==> src/rtl/load_store_unit.sv <==
// Multi-cycle load/store stage: drives a valid/ready data-memory port, aligns and extends
// load data, and flags misaligned or illegal accesses without touching memory.
module load_store_unit #(
   parameter int unsigned REGISTER_WIDTH = 32,
   parameter int unsigned REG_ADDR_WIDTH = 5
) (
   input  logic                      i_clk,
   input  logic                      i_rst,
   input  logic                      i_req_valid,
   output logic                      o_req_ready,
   input  logic                      i_req_is_store,
   input  logic [2:0]                i_req_funct3,
   input  logic [REGISTER_WIDTH-1:0] i_req_address,
   input  logic [REGISTER_WIDTH-1:0] i_req_store_data,
   input  logic [REG_ADDR_WIDTH-1:0] i_req_rd,
   output logic                      o_mem_valid,
   input  logic                      i_mem_ready,
   output logic [REGISTER_WIDTH-1:0] o_mem_address,
   output logic                      o_mem_write_en,
   output logic [3:0]                o_mem_byte_en,
   output logic [REGISTER_WIDTH-1:0] o_mem_write_data,
   input  logic [REGISTER_WIDTH-1:0] i_mem_read_data,
   input  logic                      i_mem_read_valid,
   output logic                      o_result_valid,
   output logic [REG_ADDR_WIDTH-1:0] o_result_rd,
   output logic [REGISTER_WIDTH-1:0] o_result_data,
   output logic                      o_store_done,
   output logic                      o_fault,
   output logic                      o_stall
);

   typedef enum logic [1:0] {StIdle, StMemReq, StWaitRd, StResp} state_t;

   state_t                    r_state;
   logic                      r_req_ready;
   logic                      r_mem_valid;
   logic [REGISTER_WIDTH-1:0] r_mem_address;
   logic                      r_mem_write_en;
   logic [3:0]                r_mem_byte_en;
   logic [REGISTER_WIDTH-1:0] r_mem_write_data;
   logic                      r_result_valid;
   logic [REG_ADDR_WIDTH-1:0] r_result_rd;
   logic [REGISTER_WIDTH-1:0] r_result_data;
   logic                      r_store_done;
   logic                      r_fault;
   logic                      r_is_store;
   logic [2:0]                r_funct3;
   logic [1:0]                r_off;
   logic [REG_ADDR_WIDTH-1:0] r_rd;

   logic                      w_legal;
   logic                      w_aligned;
   logic [3:0]                w_byte_en;
   logic [REGISTER_WIDTH-1:0] w_write_data;
   logic [REGISTER_WIDTH-1:0] w_shifted;
   logic [REGISTER_WIDTH-1:0] w_load_value;

   always_comb begin
      w_legal = 1'b0;
      case (i_req_funct3)
         3'b000, 3'b001, 3'b010: w_legal = 1'b1;
         3'b100, 3'b101:         w_legal = !i_req_is_store;
         default:                w_legal = 1'b0;
      endcase
   end

   always_comb begin
      w_aligned = 1'b1;
      case (i_req_funct3[1:0])
         2'b01:   w_aligned = !i_req_address[0];
         2'b10:   w_aligned = (i_req_address[1:0] == 2'b00);
         default: w_aligned = 1'b1;
      endcase
   end

   // Stores replicate the datum across lanes; byte enables select the target lanes.
   always_comb begin
      w_byte_en    = 4'b0000;
      w_write_data = '0;
      if (i_req_is_store) begin
         case (i_req_funct3[1:0])
            2'b00: begin
               w_byte_en    = 4'b0001 << i_req_address[1:0];
               w_write_data = {4{i_req_store_data[7:0]}};
            end
            2'b01: begin
               w_byte_en    = 4'b0011 << i_req_address[1:0];
               w_write_data = {2{i_req_store_data[15:0]}};
            end
            default: begin
               w_byte_en    = 4'b1111;
               w_write_data = i_req_store_data;
            end
         endcase
      end
   end

   assign w_shifted = i_mem_read_data >> {r_off, 3'b000};

   always_comb begin
      w_load_value = w_shifted;
      case (r_funct3)
         3'b000:  w_load_value = {{24{w_shifted[7]}}, w_shifted[7:0]};
         3'b001:  w_load_value = {{16{w_shifted[15]}}, w_shifted[15:0]};
         3'b100:  w_load_value = {24'b0, w_shifted[7:0]};
         3'b101:  w_load_value = {16'b0, w_shifted[15:0]};
         default: w_load_value = w_shifted;
      endcase
   end

   always_ff @(posedge i_clk) begin
      if (!i_rst) begin
         r_state          <= StIdle;
         r_req_ready      <= 1'b1;
         r_mem_valid      <= 1'b0;
         r_mem_address    <= '0;
         r_mem_write_en   <= 1'b0;
         r_mem_byte_en    <= 4'b0000;
         r_mem_write_data <= '0;
         r_result_valid   <= 1'b0;
         r_result_rd      <= '0;
         r_result_data    <= '0;
         r_store_done     <= 1'b0;
         r_fault          <= 1'b0;
         r_is_store       <= 1'b0;
         r_funct3         <= 3'b000;
         r_off            <= 2'b00;
         r_rd             <= '0;
      end else begin
         case (r_state)
            StIdle: begin
               if (i_req_valid) begin
                  r_is_store  <= i_req_is_store;
                  r_funct3    <= i_req_funct3;
                  r_off       <= i_req_address[1:0];
                  r_rd        <= i_req_rd;
                  r_req_ready <= 1'b0;
                  if (w_legal && w_aligned) begin
                     r_state          <= StMemReq;
                     r_mem_valid      <= 1'b1;
                     r_mem_address    <= {i_req_address[REGISTER_WIDTH-1:2], 2'b00};
                     r_mem_write_en   <= i_req_is_store;
                     r_mem_byte_en    <= w_byte_en;
                     r_mem_write_data <= w_write_data;
                  end else begin
                     r_state <= StResp;
                     r_fault <= 1'b1;
                  end
               end
            end
            StMemReq: begin
               if (i_mem_ready) begin
                  r_mem_valid      <= 1'b0;
                  r_mem_address    <= '0;
                  r_mem_write_en   <= 1'b0;
                  r_mem_byte_en    <= 4'b0000;
                  r_mem_write_data <= '0;
                  if (r_is_store) begin
                     r_state      <= StResp;
                     r_store_done <= 1'b1;
                  end else begin
                     r_state <= StWaitRd;
                  end
               end
            end
            StWaitRd: begin
               if (i_mem_read_valid) begin
                  r_state        <= StResp;
                  r_result_valid <= 1'b1;
                  r_result_rd    <= r_rd;
                  r_result_data  <= w_load_value;
               end
            end
            StResp: begin
               r_state        <= StIdle;
               r_result_valid <= 1'b0;
               r_result_rd    <= '0;
               r_result_data  <= '0;
               r_store_done   <= 1'b0;
               r_fault        <= 1'b0;
               r_req_ready    <= 1'b1;
            end
            default: r_state <= StIdle;
         endcase
      end
   end

   assign o_req_ready      = r_req_ready;
   assign o_stall          = !r_req_ready;
   assign o_mem_valid      = r_mem_valid;
   assign o_mem_address    = r_mem_address;
   assign o_mem_write_en   = r_mem_write_en;
   assign o_mem_byte_en    = r_mem_byte_en;
   assign o_mem_write_data = r_mem_write_data;
   assign o_result_valid   = r_result_valid;
   assign o_result_rd      = r_result_rd;
   assign o_result_data    = r_result_data;
   assign o_store_done     = r_store_done;
   assign o_fault          = r_fault;

endmodule

==> config.mk <==
export PLATFORM = ihp-sg13g2
export DESIGN_NAME = load_store_unit
export DESIGN_NICKNAME = d
export VERILOG_FILES = /design/src/rtl/load_store_unit.sv
export SDC_FILE = /design/constraint.sdc
export NUM_CORES = 1
export LEC_CHECK = 0
export ABC_CLOCK_PERIOD_IN_PS = 1000
export BUFFER_PORTS_ARGS = -buffer_cell sg13g2_buf_2
export CORE_ASPECT_RATIO = 0.7
export CORE_UTILIZATION = 48
export CTS_BUF_LIST = sg13g2_buf_8
export CTS_CLUSTER_SIZE = 8
export DETAILED_ROUTE_END_ITERATION = 12
export GPL_ROUTABILITY_DRIVEN = 0
export PLACE_DENSITY = 0.79
export RECOVER_POWER = 50
export SKIP_LAST_GASP = 1
export SYNTH_ARGS = -nofsm -noshare
export SYNTH_HDL_FRONTEND = slang
export SYNTH_SLANG_ARGS = --single-unit
==> constraint.sdc <==
create_clock -name i_clk -period 1 [get_ports i_clk]
set_input_delay 0.15 -clock i_clk [delete_from_list [all_inputs] [get_ports i_clk]]
set_output_delay 0.15 -clock i_clk [all_outputs]
set_load 0.02 [all_outputs]
After elaboration in Yosys (flattened, before gate mapping)
Index checks and enable logic that the tools add are counted.
{"block": "word_totals", "register_bits": 124, "latch_bits": 0, "ramBits": 0, "romBits": 0, "inputBits": 110, "out_inout_bits": 112, "elab_cells": 104, "mem_count": 0}
{"block": "classes", "addsub": 0, "multipliers": 0, "div_mod_pow": 0, "order_cmp": 0, "n_eq_ne": 18, "shift": 3, "mux": 45, "n_bitwise": 0, "reduce_logical": 22}
{"cell": "$pmux W32 S2", "n": 4}
{"cell": "$mux W32", "n": 7}
{"cell": "$pmux W32 S4", "n": 1}
{"cell": "$shr A32 B5 Y32", "n": 1}
{"cell": "$mux W4", "n": 4}
{"cell": "$pmux W1 S2", "n": 8}
{"cell": "$pmux W4 S2", "n": 2}
{"cell": "$eq A3 B3 Y1 const B", "n": 4}
{"cell": "$mux W1", "n": 12}
{"cell": "$ne A2 B2 Y1 const B", "n": 6}
{"cell": "$pmux W5 S2", "n": 1}
{"cell": "$reduce_and A3 Y1", "n": 3}
{"cell": "$mux W2", "n": 4}
{"cell": "$pmux W2 S4", "n": 1}
{"cell": "$reduce_bool A2 Y1", "n": 4}
{"cell": "$eq A2 B2 Y1 const B", "n": 3}
{"cell": "$eq A3 B1 Y1 const B", "n": 2}
{"cell": "$logic_not A2 Y1", "n": 3}
{"cell": "$logic_not A3 Y1", "n": 2}
{"cell": "$reduce_and A2 Y1", "n": 3}
{"cell": "$mux W5", "n": 1}
{"cell": "$eq A2 B1 Y1 const B", "n": 2}
{"cell": "$reduce_and A4 Y1", "n": 1}
{"cell": "$shl A1 B2 Y4 const A", "n": 1}
{"cell": "other kinds (6)", "n": 8}

Depth between registers and ports, before layout
Gate-level depths: netlist (run 1).
{"block": "depth", "ltp_word": 7, "mapped_depth": 8, "mapped_depth_nobuf": 4}

Least setup slack after synthesis (run 1)
Ideal clock, no wire load.
{"block": "synth_path", "path_type": "input-to-reg", "from": "input port i_req_funct3[0]", "to": "register r_mem_address[10] (netlist: o_mem_address[10])", "setup_time_ns": 0.122, "arrival_ns": 0.919, "t_required_ns": 0.878, "path_slack_ns": -0.040, "path_stages": 8, "path_buffers": 4, "path_cell_list": "buf_8 -> a221oi_1 -> o21ai_1 -> a22oi_1 -> buf_8 -> buf_16 -> buf_16 -> o21ai_1"}
{"block": "synth_via", "elab_chain_len": 6, "elab_cells_between_ends": 14, "classes_between": "eq/ne (7); mux (2); reduce/logical (5)"}
{"element": "from (decl)", "line_no": "12", "rtl": "input logic [2:0] i_req_funct3,"}
{"element": "$eq A3 B1 Y1 (tied with other cells)", "line_no": "60", "rtl": "case (i_req_funct3)"}
{"element": "$reduce_or A3 Y1 or $reduce_or A2 Y1 (tied branches)", "line_no": "60"}
{"element": "$pmux W1 S2", "line_no": "60"}
{"element": "$logic_and A1 B1 Y1 *", "line_no": "138", "rtl": "if (w_legal && w_aligned) begin"}
{"element": "$ne A2 B2 Y1 (no line) *"}
{"element": "$reduce_and A4 Y1 (no line) *"}
{"element": "to (signal assigned)", "line_no": "141", "rtl": "r_mem_address <= {i_req_address[REGISTER_WIDTH-1:2], 2'b00};"}
{"element": "to (decl)", "line_no": "37", "rtl": "logic [REGISTER_WIDTH-1:0] r_mem_address;"}
Every way passes the cells marked *; elsewhere a longest branch is shown, timed or not.
A chain may end at the register's enable or synchronous reset.

Worst setup path after layout (run 1)
{"block": "layout_path", "from": "register r_off[0]", "to": "register r_result_data[27] (netlist: o_result_data[27])"}
{"block": "layout_via", "elab_chain_len": 4}
{"element": "from (decl)", "line_no": "48", "rtl": "logic [1:0] r_off;"}
{"element": "from (signal assigned)", "line_no": "135", "rtl": "r_off <= i_req_address[1:0];"}
{"element": "$shr A32 B5 Y32", "line_no": "98", "rtl": "assign w_shifted = i_mem_read_data >> {r_off, 3'b000};"}
{"element": "$pmux W32 S4", "line_no": "102", "rtl": "case (r_funct3)"}
{"element": "$mux W32", "line_no": "167", "rtl": "if (i_mem_read_valid) begin"}
{"element": "$pmux W32 S2", "line_no": "130", "rtl": "case (r_state)"}
{"element": "to (signal assigned)", "line_no": "171", "rtl": "r_result_data <= w_load_value;"}
{"element": "to (decl)", "line_no": "43", "rtl": "logic [REGISTER_WIDTH-1:0] r_result_data;"}
Every way passes these cells. The select of a mux whose other input is x is not followed.

==> results of run 1 <==
-- layout by cell type, fill, tap and decap left out --
master,n
buf_8,86
a21oi_2,13
nand4_1,1
o21ai_1,95
tielo,2
or2_2,1
inv_1,78
and2_2,1
buf_1,118
mux4_1,2
mux2_1,69
nand3_1,67
nor2b_2,3
nor3_1,2
and2_1,5
mux2_2,2
dfrbpq_2,3
dfrbpq_1,119
nor3_2,3
a21oi_1,11
nand2b_2,1
a221oi_1,4
buf_2,184
or2_1,1
buf_4,8
nor2_1,18
a22oi_1,31
tiehi,122
nand3b_1,1
nor2_2,2
nor2b_1,7
dlygate4sd3_1,1
buf_16,16
nand2_2,22
nand2_1,20
nor4_2,2
nand2b_1,2
-- final timing paths --
path / from / to / slack, ns / depth (start not counted)
hold reg to reg: o_result_data[10] / o_result_data[10] / 0.28 / 2
hold / removal: i_req_rd[4] / r_rd[4] / 0.02 / 3
setup / recovery: r_off[0] / o_result_data[27] / -0.12 / 6
setup reg to reg: r_off[0] / o_result_data[27] / -0.12 / 6
-- per-layer routing --
layer	track usage [%]	routed length [um]	vias to the layer above
Metal3	17.0	13300	123
Metal4	0.226	767	0
Metal2	25.7	16300	2737
Metal5	0	0	-
Metal1	-	-	3130
-- critical path, delay by kind of cell, from the launching register on --
kind	cells	cell delay [ns]
buf+inv	2	0.23
mux	2	0.36
flops	1	0.23
simple gates	2	0.18
-- cells in the mapped netlist (2+ instances only) --
library cell / count
a22oi_1: 31
mux4_1: 2
buf_2: 26
inv_1: 72
mux2_1: 71
or2_1: 2
o21ai_1: 95
nor4_2: 2
buf_1: 18
nor2b_1: 10
a221oi_1: 4
and2_1: 6
nand3_1: 67
buf_4: 4
buf_8: 9
nand2_1: 42
nand2b_1: 3
nor3_1: 4
a21oi_1: 24
buf_16: 4
nor2_1: 20
dfrbpq_1: 122
-- power breakdown --
part	switching, mW	internal, mW	total [mW]
logic	0.955	1.06	2.01
clock network	1.70	3.59	5.29
registers	0.0936	6.91	7.00
-- repair_timing --
action,in CTS,in global routing
gates resized for setup,40,81
hold buffers,1,0
hold endpoints to repair,1,0
pin swaps,5,43
endpoints found under the setup margin,112,119
setup buffers,17,7
-- cell type report --
cell class,count,area [um2]
clock buffers,49,1160
clock inverters,6,32.7
fillers,1001,5810
inverters,72,392
multi-input cells,386,4400
flip-flops and latches,122,5980
tie cells,124,900
repair buffers,364,4260
-- flip-flops by register name, summed over array words and instances, names as in the netlist, 3 cells and up --
signal            count
o_result_data        32
o_mem_address        30
o_mem_write_data     32
o_result_rd           5
r_rd                  5
r_funct3              3
o_mem_byte_en         4
-- cell families after synthesis --
logic type / after synthesis / share of synthesized area [%]
buffers and inverters: 133 / 10.6
multiplexers: 73 / 12.0
other: 2 / 0.127
AND/OR/NAND/NOR: 159 / 12.0
flip-flops: 122 / 52.4
AO/OA/AOI/OAI: 154 / 12.9
-- per-stage QoR --
step	instance area (um2)	hold WS [ns]	setup slack [ns]	power, mW
5_1_grt	17100	-0.000255	-0.154	14.8
2_1_floorplan	12300	0.249	-0.0168	8.01
4_1_cts	16500	0.000583	-0.0646	14.1
3_3_place_gp	14900	0.276	-0.163	8.58
6_report	17100	0.0211	-0.115	14.3
3_5_place_dp	14900	0.283	-0.416	8.61
==> results.toml, run 1 <==
[die]
taps = 0
rows = 33
dieArea_um2 = 36000
die_h_um = 164
die_w_um = 219
start_util_pct = 49.8
core_um2 = 22900
ioPinCount = 222

[critical_path]
worst_setup_path_end_kind = "flip-flop"
cp_slowest_cell = "dfrbpq_2"
max_stage_delay_ns = 0.23
critPathArrivalTime_ns = 1.29
worstPathMaxFanout = 8
cp.required_ns = 1.18
crit_chain = "mux2_1 -> mux4_1 -> nand4_1 -> buf_4 -> buf_16 -> nand2_1"
setup.worst_path.class = "flip-flop to flip-flop"
critPathLaunchType = "flip-flop"

[yosys]
synth_top_area_share_pct = 52.4
ys_ff_latch = 122
synth_warnings = 1
synthCells = 643
avgSynthCellArea_um2 = 17.7
seq_area_frac_synth_pct = 52.4
synth.distinct_cells = 27
synth_area_um2 = 11400
synth_area_leaders = "dfrbpq_1 (52%), mux2_1 (11%), o21ai_1 (7.6%)"
ys.flop_type = "dfrbpq_1"
synth_largest_area_cell = "dfrbpq_1"

[timing]
fmax_mhz = 896
maxSlewViolCount = 0
setup_viol = 106
period_share_pct = 112
drv_fanout = 1
worst_slew_pin_slew_ns = 0.247
final.setup_skew_ns = 0.00686
hold_viol = 0
relSlewSlack_pct = 90.1
setup_slack_ns = -0.115
min_period_ns = 1.12
fin_setup_tns_ns = -5.94
rsz0062_at_grt = "true"

[power]
p_per_area_nw_per_um2 = 836
vdd_drop_max_v = 0.0131
p_leak_nw = 516

[finish]
area_delta_synth_final_pct = 50.1
final_cells = 1123
drive_above_1_share_pct = 30.9
antenna_cells = 0
fin_util_pct = 74.7
final_nets = 1229

[clock_tree]
insertion_delay_ns = 0.30
clk_pin_slew_ns = 0.03
ctsRootBufferMaster = "buf_8"
cts_sinks = 122
tritoncts = "done"
cts_buffer_depth = 3
htree_levels = 5
cts_buffers = 49

[place]
dp.cells = 1047
port_buffers = 219
hpwl_mm = 22.6

[route]
drt_iter0_markers = 265
wirelength_mm = 30.4
dr.pass1.iters = 4
viasPerCell = 5.33
drcViolationCount = 0
drtAntennaViolNets = 0
vias = 5990
drt-wirelength-per-cell_um = 27.1

[global_routing]
grt_pass1_vias = 6197
grt_max_degree = 17
grt_pass1_wl_mm = 43.0
grt_antenna_before_repair = 0
track_usage_pct = 10.5
globalRouteOverflowTotal = 0

[min_path]
hp-class = "primary input to flip-flop"

[run_status]
outcome = "finished with violations"
failed_checks = "max-fanout violations, negative setup slack"

[run]
cap_violations = 0
(Power assumes the default switching activity.)
==> run 2, diff against run 1 <==
--- a/config.mk
+++ b/config.mk
@@ -5,15 +5,15 @@
 export SDC_FILE = /design/constraint.sdc
 export NUM_CORES = 1
 export LEC_CHECK = 0
-export ABC_CLOCK_PERIOD_IN_PS = 1000
+export ABC_CLOCK_PERIOD_IN_PS = 1300
 export BUFFER_PORTS_ARGS = -buffer_cell sg13g2_buf_2
 export CORE_ASPECT_RATIO = 0.7
-export CORE_UTILIZATION = 48
+export CORE_UTILIZATION = 57
 export CTS_BUF_LIST = sg13g2_buf_8
 export CTS_CLUSTER_SIZE = 8
 export DETAILED_ROUTE_END_ITERATION = 12
 export GPL_ROUTABILITY_DRIVEN = 0
-export PLACE_DENSITY = 0.79
+export PLACE_DENSITY = 0.89
 export RECOVER_POWER = 50
 export SKIP_LAST_GASP = 1
 export SYNTH_ARGS = -nofsm -noshare
==> constraint.sdc (replaced) <==
create_clock -name i_clk -period 1.3 [get_ports i_clk]
set_input_delay 0.195 -clock i_clk [delete_from_list [all_inputs] [get_ports i_clk]]
set_output_delay 0.195 -clock i_clk [all_outputs]
set_load 0.02 [all_outputs]
==> results.toml, run 2 (synthesis gave the netlist of run 1 again) <==
[run_status]
outcome = "finished with violations"
failed_checks = "max-fanout violations"

[finish]
final_cells = 1058
fillers = 789
antenna_cells = 0
area_delta_synth_final_pct = 33.6
layout_commonest_cell = "buf_1"
multiInputGateArea_um2 = 4210
drive_above_1_share_pct = 17.6
seqCellArea_um2 = 5980
fin_util_pct = 79.8
most-common-layout-cells = "buf_1 (166), tiehi (122), buf_2 (121), dfrbpq_1 (121), o21ai_1 (95)"
final_nets = 1164

[timing]
maxSlewViolCount = 0
relSlewSlack_pct = 82.1
fin_setup_tns_ns = 0
setup_viol = 0
worst_slew_pin_slew_ns = 0.448
fmax_mhz = 815
drv_fanout = 1
final.setup_skew_ns = 0.00556
rsz0062_at_grt = "false"
min_period_ns = 1.23
hold_viol = 0
period_share_pct = 94.4

[critical_path]
critPathArrivalTime_ns = 1.39
crit_path_start = "r_state[0]"
crit_chain = "nand2b_1 -> nor3_1 -> buf_2 -> buf_1 -> nand3_1 -> o21ai_1"
worst_setup_path_end_kind = "flip-flop"
r2r_end = "o_mem_address[29]"
cp-endpoint = "o_mem_address[29]"
cp_slowest_cell = "dfrbpq_1"
critPathLaunchType = "flip-flop"
r2r_start = "r_state[0]"
cp.required_ns = 1.47
reg2reg_slack_ns = 0.07
max_stage_delay_ns = 0.24
worstPathMaxFanout = 8
rr_worst_depth = 6
setup.worst_path.class = "flip-flop to flip-flop"

[die]
core_um2 = 19100
rows = 30
start_util_pct = 59.7
die_h_um = 153
dieArea_um2 = 31300
taps = 0
die_w_um = 204
ioPinCount = 222

[global_routing]
grt_pass1_vias = 6097
globalRouteOverflowTotal = 0
grt_antenna_before_repair = 0
grt_pass1_wl_mm = 42.1
track_usage_pct = 11.8
grt_max_degree = 17

[place]
hpwl_mm = 22.1
dp.cells = 1003
port_buffers = 219

[clock_tree]
insertion_delay_ns = 0.30
cts_resized = 0
htree_levels = 5
tritoncts = "done"
ctsHoldBuffers = 0
cts_setup_buffers = 0
cts_buffers = 49
cts_buffer_depth = 3
cts_sinks = 122
ctsRootBufferMaster = "buf_8"
clk_pin_slew_ns = 0.02

[power]
vdd_drop_max_v = 0.00831
p_leak_nw = 349
swShare_pct = 19.0
p_sw_mw = 2.01
seqPwrFrac_pct = 51.0
p_per_area_nw_per_um2 = 693
pwr-share-clk_pct = 38.6
comb_power_share_pct = 10.4
p_int_mw = 8.55

[min_path]
hp-start = "i_req_address[4]"
hp-class = "primary input to flip-flop"

[route]
dr.pass1.iters = 4
vias = 5786
wirelength_mm = 28.1
drcViolationCount = 0
drt-wirelength-per-cell_um = 26.6
drt_iter0_markers = 309
drtAntennaViolNets = 0
viasPerCell = 5.47

[run]
cap_violations = 0
run 2: power by group through the flow:
stage	logic [mW]	registers, mW	clock network [mW]
2_1_floorplan	0.680	5.47	0
3_3_place_gp	1.08	5.42	0
3_5_place_dp	1.09	5.43	0
6_report	1.10	5.39	4.08
5_1_grt	1.19	5.40	4.30
4_1_cts	1.11	5.39	4.08
run 2: layer usage:
| layer | track usage, % | vias to the layer above | wire length [um] |
|---|---|---|---|
| Metal5 | 0 | - | 46 |
| Metal4 | 0.100 | 2 | 737 |
| Metal3 | 19.1 | 121 | 12500 |
| Metal2 | 29.3 | 2672 | 14800 |
| Metal1 | - | 2991 | - |
run 2: critical path: cells and delay by family (launching register included):
family	cells	cell delay, ns
flip-flops	1	0.24
buffers and inverters	2	0.36
AO/OA/AOI/OAI	1	0.06
AND/OR/NAND/NOR	3	0.43
run 2: final cells by class:
cell class	instances	area share (%)
Clock inverter	6	0.214
Timing Repair Buffer	299	16.9
Inverter	72	2.57
Tie cell	124	5.90
Multi-Input combinational cell	386	27.6
Clock buffer	49	7.58
Sequential cell	122	39.2
run 2: worst min-delay path by stage:
stage | end | cells after the start
2_1_floorplan | r_rd[0] | 2
3_3_place_gp | o_result_data[10] | 2
3_5_place_dp | o_result_data[13] | 2
4_1_cts | o_mem_address[4] | 3
5_1_grt | o_mem_address[4] | 3
6_report | o_mem_address[4] | 3
run 2: per-stage QoR:
stage          hold WS [ns]  setup WS, ns  instance area, um2  total power [mW]
2_1_floorplan         0.286         0.215               12300              6.15
3_3_place_gp          0.274        0.0522               14300              6.49
3_5_place_dp          0.280       -0.0223               14300              6.52
4_1_cts              0.0481        0.0661               15400              10.6
5_1_grt              0.0357       0.00563               15200              10.9
6_report             0.0615        0.0724               15200              10.6
==> run 3, diff against run 2 <==
--- a/config.mk
+++ b/config.mk
@@ -13,6 +13,7 @@
 export CTS_CLUSTER_SIZE = 8
 export DETAILED_ROUTE_END_ITERATION = 12
 export GPL_ROUTABILITY_DRIVEN = 0
+export MAX_ROUTING_LAYER = Metal4
 export PLACE_DENSITY = 0.89
 export RECOVER_POWER = 50
 export SKIP_LAST_GASP = 1
==> results.toml, run 3 (synthesis gave the netlist of run 1 again) <==
[run_status]
outcome = "finished with violations"
failed_checks = "max-fanout violations"

[critical_path]
reg2reg_slack_ns = 0.08
worst_setup_path_end_kind = "flip-flop"
cp_slowest_cell = "dfrbpq_1"
setup.worst_path.class = "flip-flop to flip-flop"
r2r_start = "r_state[0]"
critPathLaunchType = "flip-flop"
cp.required_ns = 1.47
worstPathMaxFanout = 8
crit_chain = "nand2b_1 -> nor3_1 -> buf_2 -> buf_1 -> nand3_1 -> o21ai_1"
max_stage_delay_ns = 0.23
rr_worst_depth = 6
critPathArrivalTime_ns = 1.39
r2r_end = "o_mem_address[29]"

[place]
dp_slack_ns = -0.0223
port_buffers = 219
dp.cells = 1003
hpwl_mm = 22.1
placed_area_um2 = 14300

[power]
p_per_area_nw_per_um2 = 692
p_total_mw = 10.5
p_leak_nw = 349
vdd_drop_max_v = 0.00826

[min_path]
hp-start = "i_req_address[23]"
worst_hold_path.num_cells = 3
hp-class = "primary input to flip-flop"
min_to = "o_mem_address[23]"

[finish]
multiInputGateArea_um2 = 4210
layout_commonest_cell = "buf_1"
area_delta_synth_final_pct = 33.6
most-common-layout-cells = "buf_1 (166), tiehi (122), buf_2 (121), dfrbpq_1 (121), o21ai_1 (95)"
seqCellArea_um2 = 5980
final_nets = 1164
drive_above_1_share_pct = 17.6
final_cells = 1058
antenna_cells = 0
fin_util_pct = 79.8
final_area_um2 = 15200
fillers = 789

[global_routing]
grt_pass1_wl_mm = 42.2
grt_max_degree = 17
grt_pass1_vias = 6135
grt_antenna_before_repair = 0
globalRouteOverflowTotal = 0
track_usage_pct = 16.4

[route]
wirelength_mm = 28.1
drcViolationCount = 0
drtAntennaViolNets = 0
drt-wirelength-per-cell_um = 26.6
vias = 5764
dr.pass1.iters = 5
viasPerCell = 5.45
drt_iter0_markers = 305

[die]
start_util_pct = 59.7
taps = 0
dieArea_um2 = 31300
core_um2 = 19100
ioPinCount = 222
die_w_um = 204
rows = 30
die_h_um = 153

[timing]
final.setup_skew_ns = 0.00722
setup_slack_ns = 0.0752
drv_fanout = 1
worst_hold_slack_ns = 0.0657
min_period_ns = 1.22
hold_viol = 0
period_share_pct = 94.2
worst_slew_pin_slew_ns = 0.467
fin_setup_tns_ns = 0
fmax_mhz = 816
maxSlewViolCount = 0
relSlewSlack_pct = 81.4
setup_viol = 0
rsz0062_at_grt = "false"

[clock_tree]
cts_setup_buffers = 0
clk_pin_slew_ns = 0.02
htree_levels = 5
tritoncts = "done"
cts_buffer_depth = 3
ctsHoldBuffers = 0
cts_resized = 0
ctsRootBufferMaster = "buf_8"
insertion_delay_ns = 0.30
cts_buffers = 49
cts_sinks = 122

[run]
cap_violations = 0
[run 3: cell counts in the layout (fill, tap and decap cells not counted)]
No cell type changed its count.
[run 3: how the worst max path moves through the flow]
stage                          startpoint                 to  slack [ns]  cells past startpoint
after floorplan           i_req_funct3[0]  o_mem_address[10]        0.21                      8
after global placement    i_req_funct3[0]  o_mem_address[31]        0.05                      7
after detailed placement  i_req_funct3[0]   o_mem_address[7]       -0.02                      7
after CTS                        r_off[0]  o_result_data[10]        0.07                      6
after global routing           r_state[0]  o_mem_address[27]       0.007                      6
final                          r_state[0]  o_mem_address[29]        0.08                      6
[run 3: final cells by class]
cell class / instances / share of cell area (%)
multi-input combinational: 386 / 27.6
clock buffer: 49 / 7.58
tie: 124 / 5.90
timing repair buffer: 299 / 16.9
inverter: 72 / 2.57
sequential: 122 / 39.2
clock inverter: 6 / 0.214
[run 3: metal layers]
metal	wire length, um	GRT usage, %
Metal2	14700	29.2
Metal3	12500	19.1
Metal4	946	0.100
Metal5	0	-
[run 3: power by group]
group          switching [mW]  internal (mW)
registers              0.0722           5.31
logic                   0.625          0.473
clock network            1.30           2.76
[run 3: critical path, delay by kind of cell, from the launching register on]
| kind | cells | cell delay, ns |
|---|---|---|
| AO/OA/AOI/OAI | 1 | 0.06 |
| AND/OR/NAND/NOR | 3 | 0.43 |
| buffers and inverters | 2 | 0.36 |
| flip-flops | 1 | 0.23 |
